### src/rtl/cpu_types_pkg.sv
// Shared CPU types: machine word, fetch FSM encoding, NOP encoding and
// the sequential-PC helper used by the fetch stage.
package cpu_types_pkg;

    typedef logic [31:0] word_t;

    typedef enum logic [1:0] {
        FETCH_RUN    = 2'b00,
        FETCH_DRAIN  = 2'b01,
        FETCH_HALTED = 2'b10
    } fetch_state_t;

    // All-zero word is SLL $0,$0,0: the canonical bubble instruction.
    localparam word_t NOP_INSTR = 32'h0000_0000;

    localparam word_t PC_STEP = 32'h0000_0004;

    // Sequential successor of a PC; wraps modulo 2^32 with no flag.
    function automatic word_t pc_next(input word_t pc);
        return pc + PC_STEP;
    endfunction

endpackage

### src/rtl/fetch_stage_if.sv
// Instruction-memory request/response bundle between fetch and the icache.
interface fetch_stage_if
    import cpu_types_pkg::*;
();

    logic  ihit;
    word_t imemload;
    logic  imemREN;
    word_t imemaddr;

    // Fetch side: issues the read, consumes the returned word.
    modport master (
        input  ihit,
        input  imemload,
        output imemREN,
        output imemaddr
    );

    // Cache side: serves the read.
    modport slave (
        output ihit,
        output imemload,
        input  imemREN,
        input  imemaddr
    );

endinterface

### src/rtl/fetch_stage_ifid_reg.sv
// IF/ID pipeline latch: load captures a fetched instruction, bubble
// writes a NOP with valid cleared, neither holds. Bubble wins over load.
module ifid_reg
    import cpu_types_pkg::*;
(
    input  logic  CLK,
    input  logic  nRST,
    input  logic  load_i,
    input  logic  bubble_i,
    input  word_t instr_i,
    input  word_t pc_i,
    input  word_t npc_i,
    output word_t instr_o,
    output word_t pc_o,
    output word_t npc_o,
    output logic  valid_o
);

    word_t instr_q, instr_d;
    word_t pc_q,    pc_d;
    word_t npc_q,   npc_d;
    logic  valid_q, valid_d;

    // Select next latch contents: bubble, new instruction, or hold.
    always_comb begin
        instr_d = instr_q;
        pc_d    = pc_q;
        npc_d   = npc_q;
        valid_d = valid_q;
        if (bubble_i) begin
            instr_d = NOP_INSTR;
            pc_d    = 32'h0000_0000;
            npc_d   = 32'h0000_0000;
            valid_d = 1'b0;
        end else if (load_i) begin
            instr_d = instr_i;
            pc_d    = pc_i;
            npc_d   = npc_i;
            valid_d = 1'b1;
        end else begin
            instr_d = instr_q;
            pc_d    = pc_q;
            npc_d   = npc_q;
            valid_d = valid_q;
        end
    end

    // Latch register with synchronous active-low reset to an empty slot.
    always_ff @(posedge CLK) begin
        if (!nRST) begin
            instr_q <= NOP_INSTR;
            pc_q    <= 32'h0000_0000;
            npc_q   <= 32'h0000_0000;
            valid_q <= 1'b0;
        end else begin
            instr_q <= instr_d;
            pc_q    <= pc_d;
            npc_q   <= npc_d;
            valid_q <= valid_d;
        end
    end

    assign instr_o = instr_q;
    assign pc_o    = pc_q;
    assign npc_o   = npc_q;
    assign valid_o = valid_q;

endmodule

### src/rtl/fetch_stage.sv
// Instruction-fetch stage: owns the PC, drives icache reads, and fills the
// IF/ID latch. Handles stalls, redirects (including redirects that land
// while a miss is outstanding) and a sticky halt that only reset clears.
module fetch_stage
    import cpu_types_pkg::*;
#(
    parameter word_t PC_INIT = 32'h0000_0000
)(
    input  logic          CLK,
    input  logic          nRST,
    fetch_stage_if.master imem,
    input  logic          stall,
    input  logic          redirect,
    input  word_t         redirect_pc,
    input  logic          halt,
    output word_t         ifid_instr,
    output word_t         ifid_pc,
    output word_t         ifid_npc,
    output logic          ifid_valid
);

    fetch_state_t state_q, state_d;
    word_t        pc_q,    pc_d;
    word_t        pend_q,  pend_d;
    logic         load_s;
    logic         bubble_s;

    // Address and request come straight from registers so the cache sees
    // a stable address for the whole miss, including during DRAIN.
    assign imem.imemaddr = pc_q;
    assign imem.imemREN  = (state_q != FETCH_HALTED) ? 1'b1 : 1'b0;

    // Next-state, next-PC and IF/ID control decode.
    always_comb begin
        state_d  = state_q;
        pc_d     = pc_q;
        pend_d   = pend_q;
        load_s   = 1'b0;
        bubble_s = 1'b0;
        case (state_q)
            FETCH_RUN: begin
                if (redirect) begin
                    bubble_s = 1'b1;
                    if (imem.ihit) begin
                        pc_d = redirect_pc;
                    end else begin
                        // Miss in flight: park the target, keep the address.
                        pend_d  = redirect_pc;
                        state_d = FETCH_DRAIN;
                    end
                end else if (halt) begin
                    bubble_s = 1'b1;
                    state_d  = FETCH_HALTED;
                end else if (stall) begin
                    // Hold PC and IF/ID; a hit this cycle is refetched later.
                    load_s = 1'b0;
                end else if (imem.ihit) begin
                    load_s = 1'b1;
                    pc_d   = pc_next(pc_q);
                end else begin
                    bubble_s = 1'b1;
                end
            end
            FETCH_DRAIN: begin
                // Waiting out the stale miss; its data is thrown away.
                bubble_s = 1'b1;
                if (redirect) begin
                    pend_d = redirect_pc;
                end else begin
                    pend_d = pend_q;
                end
                if (imem.ihit) begin
                    pc_d    = redirect ? redirect_pc : pend_q;
                    state_d = FETCH_RUN;
                end else begin
                    pc_d = pc_q;
                end
            end
            FETCH_HALTED: begin
                bubble_s = 1'b1;
            end
            default: begin
                bubble_s = 1'b1;
                state_d  = FETCH_RUN;
            end
        endcase
    end

    // PC, pending-target and FSM state registers.
    always_ff @(posedge CLK) begin
        if (!nRST) begin
            state_q <= FETCH_RUN;
            pc_q    <= PC_INIT;
            pend_q  <= 32'h0000_0000;
        end else begin
            state_q <= state_d;
            pc_q    <= pc_d;
            pend_q  <= pend_d;
        end
    end

    ifid_reg u_ifid_reg (
        .CLK      (CLK),
        .nRST     (nRST),
        .load_i   (load_s),
        .bubble_i (bubble_s),
        .instr_i  (imem.imemload),
        .pc_i     (pc_q),
        .npc_i    (pc_next(pc_q)),
        .instr_o  (ifid_instr),
        .pc_o     (ifid_pc),
        .npc_o    (ifid_npc),
        .valid_o  (ifid_valid)
    );

endmodule

### src/flat_wrapper.sv
// flat-port wrapper written by rule: the top's interface ports become plain ports
module fetch_stage_flat import cpu_types_pkg::*;
#(
    parameter word_t PC_INIT = 32'h0000_0000
)
  (CLK, nRST, stall, redirect, redirect_pc, halt, ifid_instr, ifid_pc, ifid_npc, ifid_valid, imem_ihit, imem_imemload, imem_imemREN, imem_imemaddr);
  fetch_stage_if imem_i ();
  input  logic CLK;
  input  logic nRST;
  input  logic stall;
  input  logic redirect;
  input  word_t redirect_pc;
  input  logic halt;
  output word_t ifid_instr;
  output word_t ifid_pc;
  output word_t ifid_npc;
  output logic ifid_valid;
  input wire logic [$bits(imem_i.ihit)-1:0] imem_ihit;
  input wire logic [$bits(imem_i.imemload)-1:0] imem_imemload;
  output wire logic [$bits(imem_i.imemREN)-1:0] imem_imemREN;
  output wire logic [$bits(imem_i.imemaddr)-1:0] imem_imemaddr;
  assign imem_i.ihit = imem_ihit;
  assign imem_i.imemload = imem_imemload;
  assign imem_imemREN = imem_i.imemREN;
  assign imem_imemaddr = imem_i.imemaddr;
  fetch_stage #(.PC_INIT(PC_INIT)) u_core (.CLK(CLK), .nRST(nRST), .imem(imem_i), .stall(stall), .redirect(redirect), .redirect_pc(redirect_pc), .halt(halt), .ifid_instr(ifid_instr), .ifid_pc(ifid_pc), .ifid_npc(ifid_npc), .ifid_valid(ifid_valid));
endmodule
### config.mk
export PLATFORM = asap7
export DESIGN_NAME = fetch_stage_flat
export DESIGN_NICKNAME = d
export VERILOG_FILES = /design/src/rtl/cpu_types_pkg.sv /design/src/rtl/fetch_stage_if.sv /design/src/rtl/fetch_stage_ifid_reg.sv /design/src/rtl/fetch_stage.sv /design/src/flat_wrapper.sv
export SDC_FILE = /design/constraint.sdc
export NUM_CORES = 1
export LEC_CHECK = 0
export BUFFER_PORTS_ARGS = -buffer_cell BUFx2_ASAP7_75t_R
export CORE_UTILIZATION = 50
export CORNER = BC
export DETAILED_ROUTE_END_ITERATION = 16
export PLACE_DENSITY_LB_ADDON = 0.2
export RECOVER_POWER = 25
export SLEW_MARGIN = 10
export SYNTH_ARGS = -nofsm -noshare
export SYNTH_HDL_FRONTEND = slang
export SYNTH_SLANG_ARGS = --single-unit
### constraint.sdc
# times in ps, capacitances in fF
create_clock -name CLK -period 211 [get_ports CLK]
set_clock_uncertainty 20 [all_clocks]
set_input_delay 31.65 -clock CLK [delete_from_list [all_inputs] [get_ports CLK]]
set_output_delay 31.65 -clock CLK [all_outputs]
set_load 2 [all_outputs]
Word level (Yosys, flattened, before mapping):

Cells that the tools add are included.

* register bits after elaboration: 163

* add/sub/neg operators: 1
* equality and inequality tests: 11
* multiplexer cells: 27
* bitwise logic cells: 2
* reduce and logical (&&, ||, !) cells: 6

Operator list (number)
* $mux 32: 9
* $pmux 32 s2: 2
* $add 32x3->32 const B: 1
* $ne 3x3->1 const B: 4
* $mux 1: 11
* $ne 2x2->1 const B: 5
* $mux 2: 4
* $pmux 2 s3: 1
* $reduce_and 5->1: 1
* $reduce_and 4->1: 1
* $reduce_and 3->1: 1
* $eq 2x1->1 const B: 1
* $eq 2x2->1 const B: 1
* $logic_not 2->1: 1
* $not 1->1: 2
* $reduce_bool 2->1: 1
* $reduce_or 2->1: 1

Depth between registers and ports, before layout:

Gate-level depths: netlist (run 1).

* depth after elaboration: 6
* gate-level depth with buffers: 8
* mapped depth without buffers: 5

Modules after synthesis:

From an unflattened synthesis (run 1), not the netlist that was laid out.

* cells, all modules: 995
* area total of the unflattened synthesis: 123.595 um^2

Modules (own cells, without submodules)
* ifid_reg: times used 1, cells each 525, seq. area each 28.285 um^2, area each 64.910 um^2
* fetch_stage: times used 1, cells each 470, seq. area each 19.246 um^2, area each 58.684 um^2

Worst setup path before layout (run 1):

Ideal clock, no wire load.

* path type: flip-flop to flip-flop
* start point: reg u_core.pc_q[6], in the netlist u_core.imem.imemaddr[6]
* end point: reg u_core.pc_q[29], in the netlist u_core.imem.imemaddr[29]
* arrival: 205.7 ps
* required time: 175.9 ps
* setup time: 15.1 ps
* stages on the path, launching flop included: 7
* path slack: -29.8 ps
* path buffers: 1
* path through: DFFHQNx1 OR5x1 OR5x1 BUFx6f NOR2x1 AND5x1 OA31x2

* cells in the longest elaborated chain, start to end: 6

Ends and longest elaborated chain
* start, declared: line fetch_stage.sv:23 `word_t pc_q, pc_d;`
* start signal, assigned: line fetch_stage.sv:97 `pc_q <= pc_d;`
* $add 32x3->32: line cpu_types_pkg.sv:20 `return pc + PC_STEP;`
* $mux 32: line fetch_stage.sv:57 `end else if (imem.ihit) begin`
* $mux 32: line fetch_stage.sv:54 `end else if (stall) begin`
* $mux 32: line fetch_stage.sv:51 `end else if (halt) begin`
* $mux 32: line fetch_stage.sv:42 `if (redirect) begin`
* $pmux 32 s2: line fetch_stage.sv:40 `case (state_q)`

Every way passes these cells. The select of a mux whose other input is x is not followed.
A chain may end at the register's enable or synchronous reset.

Worst setup path after layout (run 1):

* start point: reg u_core.pc_q[5], in the netlist u_core.imem.imemaddr[5]
* end point: reg u_core.pc_q[30], in the netlist u_core.imem.imemaddr[30]

Same word-level chain as after synthesis.

==> results of run 1 <==
-- placed cells by master (no fill, tap or decap), types with 4 or more instances in the layout --
master / count
BUFx2_ASAP7_75t_R: 408
DFFHQNx1_ASAP7_75t_R: 159
INVx1_ASAP7_75t_R: 141
OA211x2_ASAP7_75t_R: 120
BUFx3_ASAP7_75t_R: 88
NAND2x1_ASAP7_75t_R: 73
OR2x2_ASAP7_75t_R: 61
OA21x2_ASAP7_75t_R: 58
BUFx6f_ASAP7_75t_R: 30
AO21x1_ASAP7_75t_R: 22
OR3x1_ASAP7_75t_R: 20
AND3x1_ASAP7_75t_R: 20
AO221x1_ASAP7_75t_R: 20
OR4x1_ASAP7_75t_R: 16
BUFx10_ASAP7_75t_R: 16
INVx2_ASAP7_75t_R: 15
NOR2x1_ASAP7_75t_R: 14
AND2x2_ASAP7_75t_R: 12
XNOR2x2_ASAP7_75t_R: 8
BUFx12f_ASAP7_75t_R: 7
AND4x1_ASAP7_75t_R: 6
AO22x1_ASAP7_75t_R: 6
AOI21x1_ASAP7_75t_R: 5
INVx6_ASAP7_75t_R: 5
OAI21x1_ASAP7_75t_R: 4
AOI211x1_ASAP7_75t_R: 4
AO222x2_ASAP7_75t_R: 4
BUFx24_ASAP7_75t_R: 4
BUFx12_ASAP7_75t_R: 4
BUFx4f_ASAP7_75t_R: 4
-- power by group --
part	internal [mW]	leakage, nW	switching (mW)
registers	1.21	26.5	0.0293
logic	0.295	84.6	0.231
clock network	0.855	6.58	0.501
total	2.36	118	0.761
-- cell families after synthesis --
family | share of synthesized area (%)
simple gates | 19.58
compound gates | 25.99
xor+xnor | 1.437
flops | 41.70
buf+inv | 11.29
-- worst max-delay path, delay by kind of cell (launching register included) --
family        cells  cell delay (ps)
buf+inv           1               18
flops             1               41
simple gates      5              139
-- layer usage --
metal | GRT usage [%] | vias up
M7 | 0 | -
M6 | 0 | 0
M5 | 3.476 | 2
M4 | 4.221 | 137
M3 | 23.55 | 701
M2 | 29.82 | 5351
M1 | - | 3999
-- final timing paths --
| path | startpoint | to | slack, ps |
|---|---|---|---|
| max | u_core.imem.imemaddr[5] | u_core.imem.imemaddr[30] | -12 |
| min | redirect_pc[17] | u_core.imem.imemaddr[17] | 1 |
| max reg2reg | u_core.imem.imemaddr[5] | u_core.imem.imemaddr[30] | -12 |
| min reg2reg | u_core.u_ifid_reg.npc_o[30] | u_core.u_ifid_reg.npc_o[30] | 24 |
-- area by class of cell --
type                       count  area (µm²)
clock buffer                  25       6.051
clock inverter                 7      0.9769
fill                        1077       59.14
inverter                     159       7.275
multi-input combinational    506       54.38
sequential                   161       46.98
tap                          110       3.208
timing repair buffer         537       44.12
-- registers in the layout, summed over array words and instances, names as in the netlist --
| name | cells |
|---|---|
| u_core.state_q | 2 |
| u_core.u_ifid_reg.pc_o | 32 |
| u_core.u_ifid_reg.valid_o | 1 |
| u_core.pend_q | 32 |
| u_core.imem.imemaddr | 32 |
| u_core.u_ifid_reg.npc_o | 30 |
| u_core.u_ifid_reg.instr_o | 32 |
-- what timing repair did --
item                                    in CTS  in global routing
pin swaps                                   23                 28
endpoints found under the hold margin       91                 11
gates resized for setup                     27                 49
setup buffers                               10                 18
gates cloned                                 4                  5
hold buffers                               201                 11
endpoints found under the setup margin      31                 99
==> results.yml, run 1 <==
outcome:
  status: "finished, violations left"
  failing_checks: "setup timing"
route:
  detail-route-antenna-nets: 0
  first_iter_violations: 234
  vias: 10190
  wl_m2_um: 1161
  drt_pass1_iterations: 4
  detail_route.wirelength_um: 3084
  detailroute.wirelength.m3_um: 1420
  post_drt_wl_per_cell_um: 2.049
  number_of_vias_per_cell_after_detailed_routing: 6.771
  m4_wirelength_um: 379
  drcViolationCount: 0
clock_network:
  max-clock-path-buffers: 2
  cts_root_buf: "BUFx4_ASAP7_75t_R"
  htree_levels: 4
  cts_tree: "done"
  cts-buffers-inserted: 17
  path_clk_slew_ps: 14
  clock_sinks: 161
  worst_skew_pair.late_latency_ps: 67
setup_path:
  timing_worst_setup_path_type: "reg -> reg"
  cp.required_ps: 250
  worstPathCellList: "OR5x1, OR5x1, BUFx6f, OR3x1, AND4x1, OR4x1"
  cp_common_cell: "OR5x1_ASAP7_75t_R"
  critical_path.startpoint_type: "flip-flop"
  largest_fanout_on_the_critical_path: 5
  timing.critical_path.slowest_stage_cell: "DFFHQNx1_ASAP7_75t_R"
  worst_r2r_path_depth: 6
  max_stage_delay_ps: 41
  crit_arrival_ps: 263
  timing.critical_path.to_type: "flip-flop"
sta:
  min_period_over_period_pct: 105.9
  finalHoldViolations: 0
  report.final.setup_viol: 28
  drv_slew: 0
  tns_ps: -167.8
  finalHoldWorstSlack_ps: 1.234
  tightest_slew_ps: 62.81
  finalCriticalPeriod_ps: 223.4
  setup_slack_ps: -12.43
  slew-limit-headroom_pct: 80.37
  rsz0062_at_grt: "true"
  max_freq_mhz: 4476
power_and_ir_drop:
  cellLeakagePower_nw: 117.7
  power.ir.vdd_worst_mv: 8.097
  fin_total_pwr_mw: 3.118
  pwr_density_cell_nw_per_um2: 19130
synthesis:
  synth.area.top_cells: "DFFHQNx1_ASAP7_75t_R 42%, OA211x2_ASAP7_75t_R 12%, INVx1_ASAP7_75t_R 6.2%, NAND2x1_ASAP7_75t_R 5.7%, OA21x2_ASAP7_75t_R 5.3%"
  post_synthesis_mean_instance_area_um2: 0.1252
  yosys.area.top_type: "DFFHQNx1_ASAP7_75t_R"
  postSynthCellCount: 899
  syn-cell-area_um2: 112.6
  dominantRegCellSynth: "DFFHQNx1_ASAP7_75t_R"
  part_of_the_yosys_area_used_for_sequential_elements_pct: 41.70
  synthDistinctLibCells: 32
  synth.ff_latch_count: 161
  yosysMostFrequentCell: "DFFHQNx1_ASAP7_75t_R"
  yosys.area.top_type_share_pct: 41.70
  netlist_top_cells_count: "161 x DFFHQNx1_ASAP7_75t_R, 159 x INVx1_ASAP7_75t_R, 120 x OA211x2_ASAP7_75t_R"
  synth_async_sr_flop_share_pct: 0
  ys.warnings.count: 1
  synth_fp_nets: 969
floorplan:
  dieHeight_um: 17.01
  fp.dieW_um: 17.01
  num_io_pins: 200
  core.rowCount: 55
  coreArea_um2: 222.1
  start_util_pct: 50.69
  fp.dieArea_um2: 289.2
worst_hold_path:
  hold_depth: 6
  min_path_type: "in -> reg"
global_route:
  first_global_vias: 9032
  grt_overflow_total: 0
  grt_first_pass_wirelength_um: 4553
  grt_usage_pct: 12.44
  grt_max_degree: 38
final_layout:
  final_cells: 1505
  num_antenna_cells: 0
  final_core_util_pct: 73.38
  post_route_cells_drive_above_1_share_pct: 62.65
  area_growth_syn_to_layout_pct: 44.77
  final_net_count: 1452
  final_design_area_no_fill_um2: 163.0
placed_design:
  dpl.hpwl_um: 2022
  finalWeightedCongestion: 0.5560
  place_inst: 1229
  placed_area_um2: 134.9
  port_buffers: 199
  pre_cts_ws_ps: -19.99
job:
  max_cap_violations: 0
No activity file was read; power rests on OpenSTA's default activity.
==> inputs of run 2 (changes only) <==
Settings changed: SKIP_CTS_REPAIR_TIMING set to 1.
==> results.yml, run 2 (synthesis gave the netlist of run 1 again) <==
outcome:
  status: "finished, violations left"
  failing_checks: "setup timing"
floorplan:
  coreArea_um2: 222.1
  start_util_pct: 50.69
  fp.dieW_um: 17.01
  fp.dieArea_um2: 289.2
  core.rowCount: 55
  num_io_pins: 200
  dieHeight_um: 17.01
power_and_ir_drop:
  power.ir.vdd_worst_mv: 8.234
  p_clk_share_pct: 43.3
  power_switching_share_pct: 24.32
  pwr_density_cell_nw_per_um2: 19000
  cellLeakagePower_nw: 119.3
  switching_power_mw: 0.7600
  sequentialPowerShare_pct: 39.5
  pwr-share-comb_pct: 17.1
  power_report.internal_total_mw: 2.365
final_layout:
  final_design_area_no_fill_um2: 164.6
  area_growth_syn_to_layout_pct: 46.15
  most_common_cell_after_layout_fill_and_taps_aside: "BUFx2_ASAP7_75t_R"
  post_route_cells_drive_above_1_share_pct: 62.92
  fillerInstances: 1065
  final_net_count: 1462
  num_antenna_cells: 0
  final_cells: 1515
  commonest_cells_after_routing_fill_and_taps_aside: "406 x BUFx2_ASAP7_75t_R, 159 x DFFHQNx1_ASAP7_75t_R, 140 x INVx1_ASAP7_75t_R"
route:
  dr.max_layer_used: "M5"
  detail_route.wirelength_um: 3035
  number_of_vias_per_cell_after_detailed_routing: 6.703
  wl_m2_um: 1152
  detail-route-antenna-nets: 0
  post_drt_wl_per_cell_um: 2.003
  drt_pass1_iterations: 4
  detailroute.wirelength.m3_um: 1397
  vias: 10160
  m4_wirelength_um: 373
  drcViolationCount: 0
  first_iter_violations: 226
sta:
  drv_slew: 0
  tightest_slew_ps: 65.14
  finalHoldViolations: 0
  min_period_over_period_pct: 108.0
  rsz0062_at_grt: "true"
  report.final.setup_viol: 79
  setup_slack_ps: -16.84
  slew-limit-headroom_pct: 79.64
  finalCriticalPeriod_ps: 227.8
  max_freq_mhz: 4389
clock_network:
  max-clock-path-buffers: 2
  worst_skew_pair.late_latency_ps: 66
  cts-buffers-inserted: 17
  cts_tree: "done"
  cts_root_buf: "BUFx4_ASAP7_75t_R"
  clock_sinks: 161
  path_clk_slew_ps: 14
  htree_levels: 4
global_route:
  grt_usage_pct: 11.08
  grt_overflow_total: 0
  grt_max_degree: 38
  grt_first_pass_wirelength_um: 4047
  first_global_vias: 7837
setup_path:
  largest_fanout_on_the_critical_path: 5
  timing.critical_path.to_type: "flip-flop"
  critical_path.startpoint_type: "flip-flop"
  timing_worst_setup_path_type: "reg -> reg"
  cp.required_ps: 249
  crit_arrival_ps: 266
placed_design:
  placed_area_um2: 134.9
  port_buffers: 199
  place_inst: 1229
  dpl.hpwl_um: 2022
  finalWeightedCongestion: 0.5560
job:
  max_cap_violations: 0
worst_hold_path:
  min_path_type: "in -> reg"
-- run 2: cell types whose count changed in the layout (fill, tap and decap cells not counted), moves of 2 or more --
| cell | previous run | this run |
|---|---|---|
| BUFx2_ASAP7_75t_R | 408 | 406 |
| BUFx4f_ASAP7_75t_R | 4 | 2 |
| INVx4_ASAP7_75t_R | 1 | 3 |
| BUFx6f_ASAP7_75t_R | 30 | 42 |
| BUFx3_ASAP7_75t_R | 88 | 91 |
-- run 2: layout make-up --
type	instances	area (µm²)	share of cell area (%)
Clock buffer	25	6.051	3.677
Clock inverter	7	0.9769	0.5937
Inverter	159	7.334	4.457
Multi-Input combinational cell	504	54.15	32.91
Sequential cell	161	46.98	28.55
Tap cell	110	3.208	1.949
Timing Repair Buffer	549	45.85	27.87
-- run 2: metrics by stage --
step / utilization [%] / setup WS (ps) / hold slack, ps / total power [mW] / setup TNS, ps
6_report: 74.08 / -16.84 / 1.691 / 3.126 / -529.7
5_1_grt: 74.08 / -18.09 / 0.07520 / 3.188 / -852.2
4_1_cts: 63.89 / -24.27 / -34.17 / 2.995 / -219.2
3_5_place_dp: 60.73 / -19.99 / 23.98 / 1.669 / -266.1
3_3_place_gp: 60.73 / -17.04 / 23.62 / 1.668 / -219.2
2_1_floorplan: - / -29.47 / 14.75 / 1.541 / -610.5
-- run 2: power by group through the flow --
| stage | sequential, mW | combinational, mW | clock [mW] |
|---|---|---|---|
| after floorplan | 1.28 | 0.262 | 0 |
| after global placement | 1.27 | 0.396 | 0 |
| after detailed placement | 1.27 | 0.397 | 0 |
| after CTS | 1.24 | 0.398 | 1.36 |
| after global routing | 1.24 | 0.555 | 1.40 |
| final | 1.24 | 0.535 | 1.35 |
-- run 2: worst paths after layout --
| kind | from | end | slack (ps) | cells past startpoint |
|---|---|---|---|---|
| worst min-delay path | imem_imemload[24] | u_core.u_ifid_reg.instr_o[24] | 2 | 5 |
| worst max-delay path | u_core.imem.imemaddr[6] | u_core.imem.imemaddr[26] | -17 | 6 |
| worst min register to register | u_core.u_ifid_reg.npc_o[30] | u_core.u_ifid_reg.npc_o[30] | 24 | 2 |
| worst max register to register | u_core.imem.imemaddr[6] | u_core.imem.imemaddr[26] | -17 | 6 |
-- run 2: metal layers --
| metal | global-route usage [%] | up-vias |
|---|---|---|
| M1 | - | 4014 |
| M2 | 28.06 | 5286 |
| M3 | 19.35 | 726 |
| M4 | 4.125 | 129 |
| M5 | 3.276 | 0 |
| M6 | 0 | 0 |
| M7 | 0 | - |
-- run 2: critical path, cell delays in order, from the launching register on --
cell,delay (ps)
DFFHQNx1_ASAP7_75t_R,44
OR5x1_ASAP7_75t_R,41
OR5x1_ASAP7_75t_R,38
BUFx3_ASAP7_75t_R,22
OA21x2_ASAP7_75t_R,19
AO21x1_ASAP7_75t_R,14
OA211x2_ASAP7_75t_R,25
==> inputs of run 3 (changes only) <==
Settings changed: PLACE_DENSITY set to 0.82, PLACE_DENSITY_LB_ADDON 0.2 to not set.
==> results.yml, run 3 (synthesis gave the netlist of run 1 again) <==
power_and_ir_drop:
  p_clk_share_pct: 40.2
  sequentialPowerShare_pct: 41.8
  pwr-share-comb_pct: 18.0
  pwr_density_cell_nw_per_um2: 18210
  switching_power_mw: 0.7654
  power_switching_share_pct: 25.91
  power.ir.vdd_worst_mv: 6.548
  fin_total_pwr_mw: 2.954
  power_report.internal_total_mw: 2.189
  cellLeakagePower_nw: 115.8
setup_path:
  crit_arrival_ps: 272
  max_stage_delay_ps: 47
  largest_fanout_on_the_critical_path: 11
  timing.critical_path.to_type: "flip-flop"
  worst-path-buf-inv: 1
  worstPathCellList: "OR5x1, OR5x1, BUFx6f, OR3x1, AND4x1, OR4x1"
  cp_top_family: "simple AND/OR/NAND/NOR gates"
  cp.required_ps: 251
  timing.critical_path.slowest_stage_cell: "OR5x1_ASAP7_75t_R"
  cp_common_cell: "OR5x1_ASAP7_75t_R"
  timing_worst_setup_path_type: "reg -> reg"
  critical_path.startpoint_type: "flip-flop"
route:
  first_iter_violations: 198
  vias: 10480
  drcViolationCount: 0
  drt_pass1_iterations: 4
  number_of_vias_per_cell_after_detailed_routing: 6.916
  post_drt_wl_per_cell_um: 2.121
  detail_route.wirelength_um: 3214
  detail-route-antenna-nets: 0
  detailroute.wirelength.m3_um: 1588
  wl_m2_um: 1108
  m4_wirelength_um: 393
final_layout:
  most_common_cell_after_layout_fill_and_taps_aside: "BUFx2_ASAP7_75t_R"
  num_antenna_cells: 0
  final_design_area_no_fill_um2: 162.2
  fillerInstances: 1007
  final_net_count: 1462
  final_cells: 1515
  area_growth_syn_to_layout_pct: 44.06
  final_core_util_pct: 73.02
  post_route_cells_drive_above_1_share_pct: 62.70
  commonest_cells_after_routing_fill_and_taps_aside: "412 x BUFx2_ASAP7_75t_R, 160 x DFFHQNx1_ASAP7_75t_R, 141 x INVx1_ASAP7_75t_R"
  area_of_the_multi_input_gates_um2: 53.87
  seq_area_um2: 46.96
placed_design:
  port_buffers: 199
  dpl.hpwl_um: 2082
  place_inst: 1228
  placed_area_um2: 135.1
  pre_cts_ws_ps: -23.27
  finalWeightedCongestion: 0.5517
sta:
  slew-limit-headroom_pct: 70.35
  rsz0062_at_grt: "true"
  tightest_slew_ps: 94.89
  finalHoldViolations: 0
  setup_slack_ps: -20.93
  tns_ps: -384.8
  drv_slew: 0
  min_period_over_period_pct: 109.9
  finalHoldWorstSlack_ps: 4.442
  finalCriticalPeriod_ps: 231.9
  max_freq_mhz: 4312
  report.final.setup_viol: 38
floorplan:
  start_util_pct: 50.69
  core.rowCount: 55
  dieHeight_um: 17.01
  fp.dieArea_um2: 289.2
  coreArea_um2: 222.1
  num_io_pins: 200
  fp.dieW_um: 17.01
clock_network:
  max-clock-path-buffers: 2
  clock_sinks: 161
  path_clk_slew_ps: 14
  cts-buffers-inserted: 17
  htree_levels: 4
  cts_tree: "done"
  worst_skew_pair.late_latency_ps: 64
  cts_root_buf: "BUFx4_ASAP7_75t_R"
global_route:
  grt_usage_pct: 11.21
  grt_max_degree: 72
  grt_first_pass_wirelength_um: 4123
  first_global_vias: 8295
  grt_overflow_total: 0
worst_hold_path:
  min_path_type: "in -> reg"
outcome:
  failing_checks: "setup timing"
  status: "finished, violations left"
job:
  max_cap_violations: 0
## run 3: changes by cell type in the layout (fill, tap and decap cells not counted), sizes merged
cell,before,now
OR3,21,22
BUF,574,570
INV,165,167
CKINVDC,1,2
## run 3: final timing paths
kind / start / end / slack [ps] / depth (start not counted)
worst max-delay path: u_core.imem.imemaddr[2] / u_core.imem.imemaddr[28] / -21 / 6
worst min-delay path: imem_imemload[5] / u_core.u_ifid_reg.instr_o[5] / 4 / 5
worst max register to register: u_core.imem.imemaddr[2] / u_core.imem.imemaddr[28] / -21 / 6
worst min register to register: u_core.u_ifid_reg.npc_o[27] / u_core.u_ifid_reg.npc_o[27] / 25 / 2
## run 3: layer usage
metal | GRT usage [%] | up-vias | share of wire, %
M7 | 0 | - | 0
M5 | 3.533 | 2 | 3.9
M6 | 0 | 2 | 0
M4 | 4.249 | 141 | 12
M1 | - | 4015 | -
M2 | 26.61 | 5472 | 34
M3 | 20.81 | 846 | 49
## run 3: cell type report
cell class / instances / share of cell area, %
inverter: 159 / 4.486
multi-input combinational: 505 / 33.22
clock buffer: 22 / 2.976
tap: 110 / 1.978
clock inverter: 10 / 0.8810
timing repair buffer: 548 / 27.51
sequential: 161 / 28.96
## run 3: power groups by stage
stage | clock network [mW] | logic, mW | registers, mW
floorplan | 0 | 0.262 | 1.28
global placement | 0 | 0.392 | 1.27
detailed placement | 0 | 0.395 | 1.27
CTS | 1.19 | 0.396 | 1.24
global route | 1.22 | 0.549 | 1.24
finish | 1.19 | 0.531 | 1.24
## run 3: worst min-delay path: cells and delay by family
family	cells	cell delay [ps]
buf+inv	4	47
compound gates	1	21
